===== config.mk =====
export PLATFORM = ihp-sg13g2
export DESIGN_NAME = psum_drain_flat
export DESIGN_NICKNAME = d
export VERILOG_FILES = /design/src/rtl/psum_drain_if.sv /design/src/rtl/psum_drain.sv /design/src/flat_wrapper.sv
export SDC_FILE = /design/constraint.sdc
export NUM_CORES = 2
export LEC_CHECK = 0
export ABC_AREA = 1
export BUFFER_PORTS_ARGS = -buffer_cell sg13g2_buf_2
export CAP_MARGIN = 25
export CORE_MARGIN = 20
export CORE_UTILIZATION = 30
export CTS_BUF_LIST = sg13g2_buf_4
export DETAILED_ROUTE_END_ITERATION = 16
export GPL_TIMING_DRIVEN = 0
export HOLD_SLACK_MARGIN = 0.02
export PLACE_DENSITY = 0.53
export SYNTH_ARGS = -nofsm -noshare
export SYNTH_HDL_FRONTEND = slang
export SYNTH_SLANG_ARGS = --single-unit
export TNS_END_PERCENT = 1

===== constraint.sdc =====
create_clock -name clk -period 18.6 [get_ports clk]
set_input_delay 0.93 -clock clk [delete_from_list [all_inputs] [get_ports clk]]
set_output_delay 0.93 -clock clk [all_outputs]
set_load 0.02 [all_outputs]

===== src/rtl/psum_drain_if.sv =====
// psum_drain_if: capture and drain bundle for psum_drain.
//   slave  modport: used by psum_drain (accepts captures, produces drain words)
//   master modport: used by the producer/consumer side
// Ports carried:
//   cap_valid/cap_ready : capture handshake, pe_out/acc_mode/last_pass qualified by it
//   out_valid/out_ready : drain handshake, out_data/out_idx qualified by it
//   busy, ovf_flag      : status
interface psum_drain_if #(
  parameter int X_DIM      = 15,
  parameter int DATA_WIDTH = 8
);
  localparam int IDX_W = (X_DIM > 1) ? $clog2(X_DIM) : 1;

  logic                                 cap_valid;
  logic                                 cap_ready;
  logic [X_DIM-1:0][2*DATA_WIDTH-1:0]   pe_out;
  logic                                 acc_mode;
  logic                                 last_pass;
  logic                                 out_valid;
  logic                                 out_ready;
  logic [DATA_WIDTH-1:0]                out_data;
  logic [IDX_W-1:0]                     out_idx;
  logic                                 busy;
  logic                                 ovf_flag;

  modport master (
    output cap_valid, pe_out, acc_mode, last_pass, out_ready,
    input  cap_ready, out_valid, out_data, out_idx, busy, ovf_flag
  );

  modport slave (
    input  cap_valid, pe_out, acc_mode, last_pass, out_ready,
    output cap_ready, out_valid, out_data, out_idx, busy, ovf_flag
  );
endinterface


===== src/rtl/psum_drain.sv =====
// psum_drain: captures PE-array partial-sum vectors into per-lane signed
// accumulators (overwrite or add), then drains the lanes one word per cycle
// as shifted, saturated DATA_WIDTH values.
// Ports:
//   clk  : rising-edge clock
//   rst  : asynchronous active-high reset
//   bus  : psum_drain_if.slave (capture handshake, drain handshake, status)
// Build option:
//   PSUM_DRAIN_RELU_EN defined -> negative post-shift values drain as 0.
//
// state | meaning
// IDLE  | no tile in progress; a capture always overwrites the lanes
// ACCUM | tile in progress; captures overwrite or add per acc_mode
// DRAIN | lanes streamed out at out_idx; captures refused
module psum_drain #(
  parameter int X_DIM      = 15,
  parameter int DATA_WIDTH = 8,
  parameter int ACC_WIDTH  = 24,
  parameter int SHIFT      = 4
) (
  input  logic       clk,
  input  logic       rst,
  psum_drain_if.slave bus
);
  localparam int IDX_W = (X_DIM > 1) ? $clog2(X_DIM) : 1;
  localparam int PW    = 2 * DATA_WIDTH;
  localparam logic signed [ACC_WIDTH-1:0] SAT_MAX = ACC_WIDTH'((1 << (DATA_WIDTH - 1)) - 1);
  localparam logic signed [ACC_WIDTH-1:0] SAT_MIN = -SAT_MAX - ACC_WIDTH'(1);

  typedef enum logic [1:0] {IDLE, ACCUM, DRAIN} state_t;

  state_t                       state_q, state_d;
  logic signed [ACC_WIDTH-1:0]  lanes    [X_DIM];
  logic signed [ACC_WIDTH-1:0]  lane_nxt [X_DIM];
  logic signed [ACC_WIDTH-1:0]  ext      [X_DIM];
  logic signed [ACC_WIDTH-1:0]  sum      [X_DIM];
  logic [X_DIM-1:0]             lane_ovf;
  logic [IDX_W-1:0]             idx_q;
  logic                         ovf_q;
  logic                         cap_fire;
  logic                         out_fire;
  logic                         do_add;
  logic                         last_word;
  logic signed [ACC_WIDTH-1:0]  shifted;
  logic signed [ACC_WIDTH-1:0]  clipped;

  assign cap_fire  = bus.cap_valid && (state_q != DRAIN);
  assign out_fire  = bus.out_ready && (state_q == DRAIN);
  assign last_word = (idx_q == IDX_W'(X_DIM - 1));
  // Adding only from ACCUM keeps stale lanes from a finished tile out of a new one.
  assign do_add    = bus.acc_mode && (state_q == ACCUM);

  always_ff @(posedge clk or posedge rst) begin
    if (rst) state_q <= IDLE;
    else     state_q <= state_d;
  end

  always_comb begin
    state_d       = state_q;
    bus.cap_ready = 1'b0;
    bus.out_valid = 1'b0;
    bus.busy      = 1'b0;
    case (state_q)
      IDLE: begin
        bus.cap_ready = 1'b1;
        if (bus.cap_valid) state_d = bus.last_pass ? DRAIN : ACCUM;
      end
      ACCUM: begin
        bus.cap_ready = 1'b1;
        bus.busy      = 1'b1;
        if (bus.cap_valid) state_d = bus.last_pass ? DRAIN : ACCUM;
      end
      DRAIN: begin
        bus.out_valid = 1'b1;
        bus.busy      = 1'b1;
        if (bus.out_ready && last_word) state_d = IDLE;
      end
      default: state_d = IDLE;
    endcase
  end

  // Signed overflow: operands share a sign and the sum's sign differs.
  always_comb begin
    lane_ovf = '0;
    for (int i = 0; i < X_DIM; i++) begin
      ext[i]      = {{(ACC_WIDTH - PW){bus.pe_out[i][PW-1]}}, bus.pe_out[i]};
      sum[i]      = lanes[i] + ext[i];
      lane_ovf[i] = do_add && (lanes[i][ACC_WIDTH-1] == ext[i][ACC_WIDTH-1])
                    && (sum[i][ACC_WIDTH-1] != lanes[i][ACC_WIDTH-1]);
      lane_nxt[i] = do_add ? sum[i] : ext[i];
    end
  end

  always_ff @(posedge clk or posedge rst) begin
    if (rst) begin
      for (int i = 0; i < X_DIM; i++) lanes[i] <= '0;
      idx_q <= '0;
      ovf_q <= 1'b0;
    end else begin
      if (cap_fire) begin
        for (int i = 0; i < X_DIM; i++) lanes[i] <= lane_nxt[i];
        ovf_q <= do_add ? (ovf_q | (|lane_ovf)) : 1'b0;
      end
      if (out_fire) idx_q <= last_word ? '0 : idx_q + IDX_W'(1);
    end
  end

  // Output word is combinational from the held index, so it stays stable under backpressure.
  always_comb begin
    shifted = lanes[idx_q] >>> SHIFT;
`ifdef PSUM_DRAIN_RELU_EN
    if (shifted < 0) shifted = '0;
`endif
    if (shifted > SAT_MAX)      clipped = SAT_MAX;
    else if (shifted < SAT_MIN) clipped = SAT_MIN;
    else                        clipped = shifted;
  end

  assign bus.out_data = clipped[DATA_WIDTH-1:0];
  assign bus.out_idx  = idx_q;
  assign bus.ovf_flag = ovf_q;
endmodule


===== src/flat_wrapper.sv =====
// flat-port wrapper written by rule: the top's interface ports become plain ports
module psum_drain_flat 
#(
  parameter int X_DIM      = 15,
  parameter int DATA_WIDTH = 8,
  parameter int ACC_WIDTH  = 24,
  parameter int SHIFT      = 4
)
  (clk, rst, bus_cap_valid, bus_pe_out, bus_acc_mode, bus_last_pass, bus_out_ready, bus_cap_ready, bus_out_valid, bus_out_data, bus_out_idx, bus_busy, bus_ovf_flag);
  psum_drain_if #(.X_DIM(X_DIM), .DATA_WIDTH(DATA_WIDTH)) bus_i ();
  input  logic clk;
  input  logic rst;
  input wire logic [$bits(bus_i.cap_valid)-1:0] bus_cap_valid;
  input wire logic [$bits(bus_i.pe_out)-1:0] bus_pe_out;
  input wire logic [$bits(bus_i.acc_mode)-1:0] bus_acc_mode;
  input wire logic [$bits(bus_i.last_pass)-1:0] bus_last_pass;
  input wire logic [$bits(bus_i.out_ready)-1:0] bus_out_ready;
  output wire logic [$bits(bus_i.cap_ready)-1:0] bus_cap_ready;
  output wire logic [$bits(bus_i.out_valid)-1:0] bus_out_valid;
  output wire logic [$bits(bus_i.out_data)-1:0] bus_out_data;
  output wire logic [$bits(bus_i.out_idx)-1:0] bus_out_idx;
  output wire logic [$bits(bus_i.busy)-1:0] bus_busy;
  output wire logic [$bits(bus_i.ovf_flag)-1:0] bus_ovf_flag;
  assign bus_i.cap_valid = bus_cap_valid;
  assign bus_i.pe_out = bus_pe_out;
  assign bus_i.acc_mode = bus_acc_mode;
  assign bus_i.last_pass = bus_last_pass;
  assign bus_i.out_ready = bus_out_ready;
  assign bus_cap_ready = bus_i.cap_ready;
  assign bus_out_valid = bus_i.out_valid;
  assign bus_out_data = bus_i.out_data;
  assign bus_out_idx = bus_i.out_idx;
  assign bus_busy = bus_i.busy;
  assign bus_ovf_flag = bus_i.ovf_flag;
  psum_drain #(.X_DIM(X_DIM), .DATA_WIDTH(DATA_WIDTH), .ACC_WIDTH(ACC_WIDTH), .SHIFT(SHIFT)) u_core (.clk(clk), .rst(rst), .bus(bus_i));
endmodule

==> run summary <==
Final-report max-slew violation count: 0
Num CTS Buffers: 98
Number of global-route vias before repair: 32300
WS Path Type: reg2out
Hold_ws: 235 ps
Simple-gate share of the synthesized area: 28.5%
Syn_nets: 4920
Post-synth top flop: dfrbpq_1
Routed WL: 191 mm
Gpl congestion: 0.535
Initial antenna violation count: 7
Area contributors post-synth: dfrbpq_1, nand2_1, o21ai_1
Drt via density: 6.36
Vias: 33800
Area share of xor/xnor cells in the synthesized design: 9.92%
WL per Instance: 36.0 um
Post-route minimum period: 5660 ps
Share of cells above drive strength 1: 10.4%
Commonest non-fill, non-tap cell in the layout: nand2_1
DR pass1 iterations: 5
VDD IR max: 3.53 mV
Largest family of logic cells by synthesized area: simple AND/OR/NAND/NOR gates
Worst slack at placement: 13700 ps
Combinational group share of total power: 53.5%
Fin nets: 5504
Part of the power in registers: 36.3%
Htree depth: 4
Fin Clk Skew: 34.5 ps
Worst skew pair latency: 570 ps
Final worst slack: 12940 ps
CTS tree: done
Violated checks: fanout limit
Initial Util: 30.2%
CTS Hold Bufs: 0
Headroom to the max-slew limit: 74.0%
I/O pin total: 262
Post-synthesis compound-gate area fraction: 20.2%
Fin crit share: 30.4%
Yosys top cell area share: 31.8%
Tapcell count: 0
Worst-margin pin slew: 653 ps
Multi-input gate area: 33400 um2
Unrepaired setup endpoints after global routing: no
Drt initial violations: 2288
Crit path launch type: flip-flop
Total die area: 225000 um2
Largest net degree at the start of global routing: 17
Mapped Cells: 4674
Power density over the cells: 77.0 nW/um2
Final Hold Vio Count: 0
Diode count: 0
Post-Synthesis Cell Area: 56500 um2
Status: finished with violations
Total grt overflow: 0
Synth warn: 1
Post-route setup TNS: 0 ps
Buffers on Ports: 243
Post-CTS setup buffers: 0
Drt drc: 0
Finished layout cell area: 62300 um2
Mean Syn Cell Area: 12.1 um2
Switching portion of total power: 43.2%
Number of fill cells in the layout: 12800
Leak pwr: 7970 nW
Total GRT Usage: 10.8%
Count of different cell masters after synthesis: 33
Sequential area share after synthesis: 31.8%
First-pass GRT wire length: 266 mm
Post-CTS sizing: 0
Post-DRT Antenna Nets: 0
Largest area contributor in the netlist: dfrbpq_1
WP data arrival: 4730 ps
Critical path required time: 17670 ps
Mux cell area share after synthesis: 0.482%
CTS max path bufs: 3
Die extent in y: 474 um
Clock Sinks: 367
Core ar.: 187000 um2
Fmax: 177 MHz
Max-fanout violation count: 1
Final setup viols: 0
Internal power: 2.72 mW
Sequential cell area: 18000 um2
Clock root buffer master: buf_4
Clock power frac: 10.2%
Crit-path max FO: 8
HPWL after DPL: 159 mm
Sw power: 2.07 mW
Max Cap Viol: 0
Crit end category: output pin
Clk slew on worst S/H paths: 50 ps
Most frequent cells in the layout: nand2_1, buf_1, o21ai_1, nor2_1, inv_1
Synth-to-layout area growth: 10.4%
Row cnt: 114
Type of the worst min-delay path: reg2reg
DP Area: 60400 um2
Chip width: 474 um
Synthesized flop and latch total: 367
[final cells by class]
cell class | instances | share of cell area [%]
flip-flops and latches | 367 | 28.8
inverters | 349 | 3.06
multi-input cells | 3560 | 53.6
clock buffers | 113 | 2.63
repair buffers | 484 | 6.34
clock inverters | 43 | 0.422
plain buffers | 398 | 5.13
[per-layer routing]
| layer | track usage (%) | vias to the layer above | wire length (um) |
|---|---|---|---|
| Metal1 | - | 16800 | - |
| Metal2 | 24.4 | 15700 | 87900 |
| Metal3 | 18.5 | 1240 | 89700 |
| Metal4 | 0.820 | 56 | 12800 |
| Metal5 | 0.110 | - | 752 |
[registers in the layout, indices dropped and copies added (netlist names)]
| name | cells |
|---|---|
| u_core.lanes | 360 |
| u_core.bus.out_idx | 4 |
| u_core.state_q | 2 |
| u_core.bus.ovf_flag | 1 |
[stage by stage]
step	std cells	utilization (%)	total power, mW
2_1_floorplan	4674	-	3.47
3_3_place_gp	4917	31.4	4.20
3_5_place_dp	5158	32.3	4.26
4_1_cts	5314	33.4	4.75
5_1_grt	5314	33.4	5.11
6_report	5314	33.4	4.80
[critical path, cell delays in order (launching register included)]
cell      delay [ps]
dfrbpq_1         260
buf_1            170
buf_1            210
inv_1            120
nor2_1            70
buf_1            190
buf_1            170
buf_1            260
buf_1            210
buf_1            240
buf_1            310
buf_1            460
buf_1            320
buf_1            280
a22oi_1          310
nand3_1          100
a21oi_1           80
a21oi_1           90
nand2_1           70
nand2_1          100
buf_2            130
[synthesized netlist by cell type (29+ instances only)]
master,instances
nor2b_1,100
nor2_1,396
and2_1,37
xnor2_1,150
inv_1,344
xor2_1,236
a21oi_1,330
a221oi_1,29
buf_1,375
nand2b_1,98
o21ai_1,542
nand3_1,256
nand2_2,115
a22oi_1,253
nand2_1,877
dfrbpq_1,367
[power groups by stage]
stage / sequential (mW) / combinational [mW] / clock, mW
after CTS: 1.74 / 2.52 / 0.484
after global placement: 1.80 / 2.40 / 0
after global routing: 1.77 / 2.81 / 0.523
after detailed placement: 1.75 / 2.51 / 0
final: 1.74 / 2.57 / 0.488
after floorplan: 1.72 / 1.75 / 0
[final timing paths]
kind,end,cells after the start,from,slack [ps]
min in group asynchronous,u_core.lanes[86],4,rst,1220
hold / removal,u_core.state_q[0],1,u_core.state_q[1],240
max in group asynchronous,u_core.lanes[289],6,rst,16590
hold reg to reg,u_core.state_q[0],1,u_core.state_q[1],240
setup reg to reg,u_core.lanes[336],15,u_core.state_q[1],15210
setup / recovery,bus_out_data[3],20,u_core.bus.out_idx[1],12940
[cell families after synthesis]
group	after synthesis
xor gates and xnor gates	386
buffers and inverters	747
and+or+nand+nor	1982
AOI/OAI and AO/OA	1177
DFF	367
muxes	15
No activity file was read; power rests on OpenSTA's default activity.
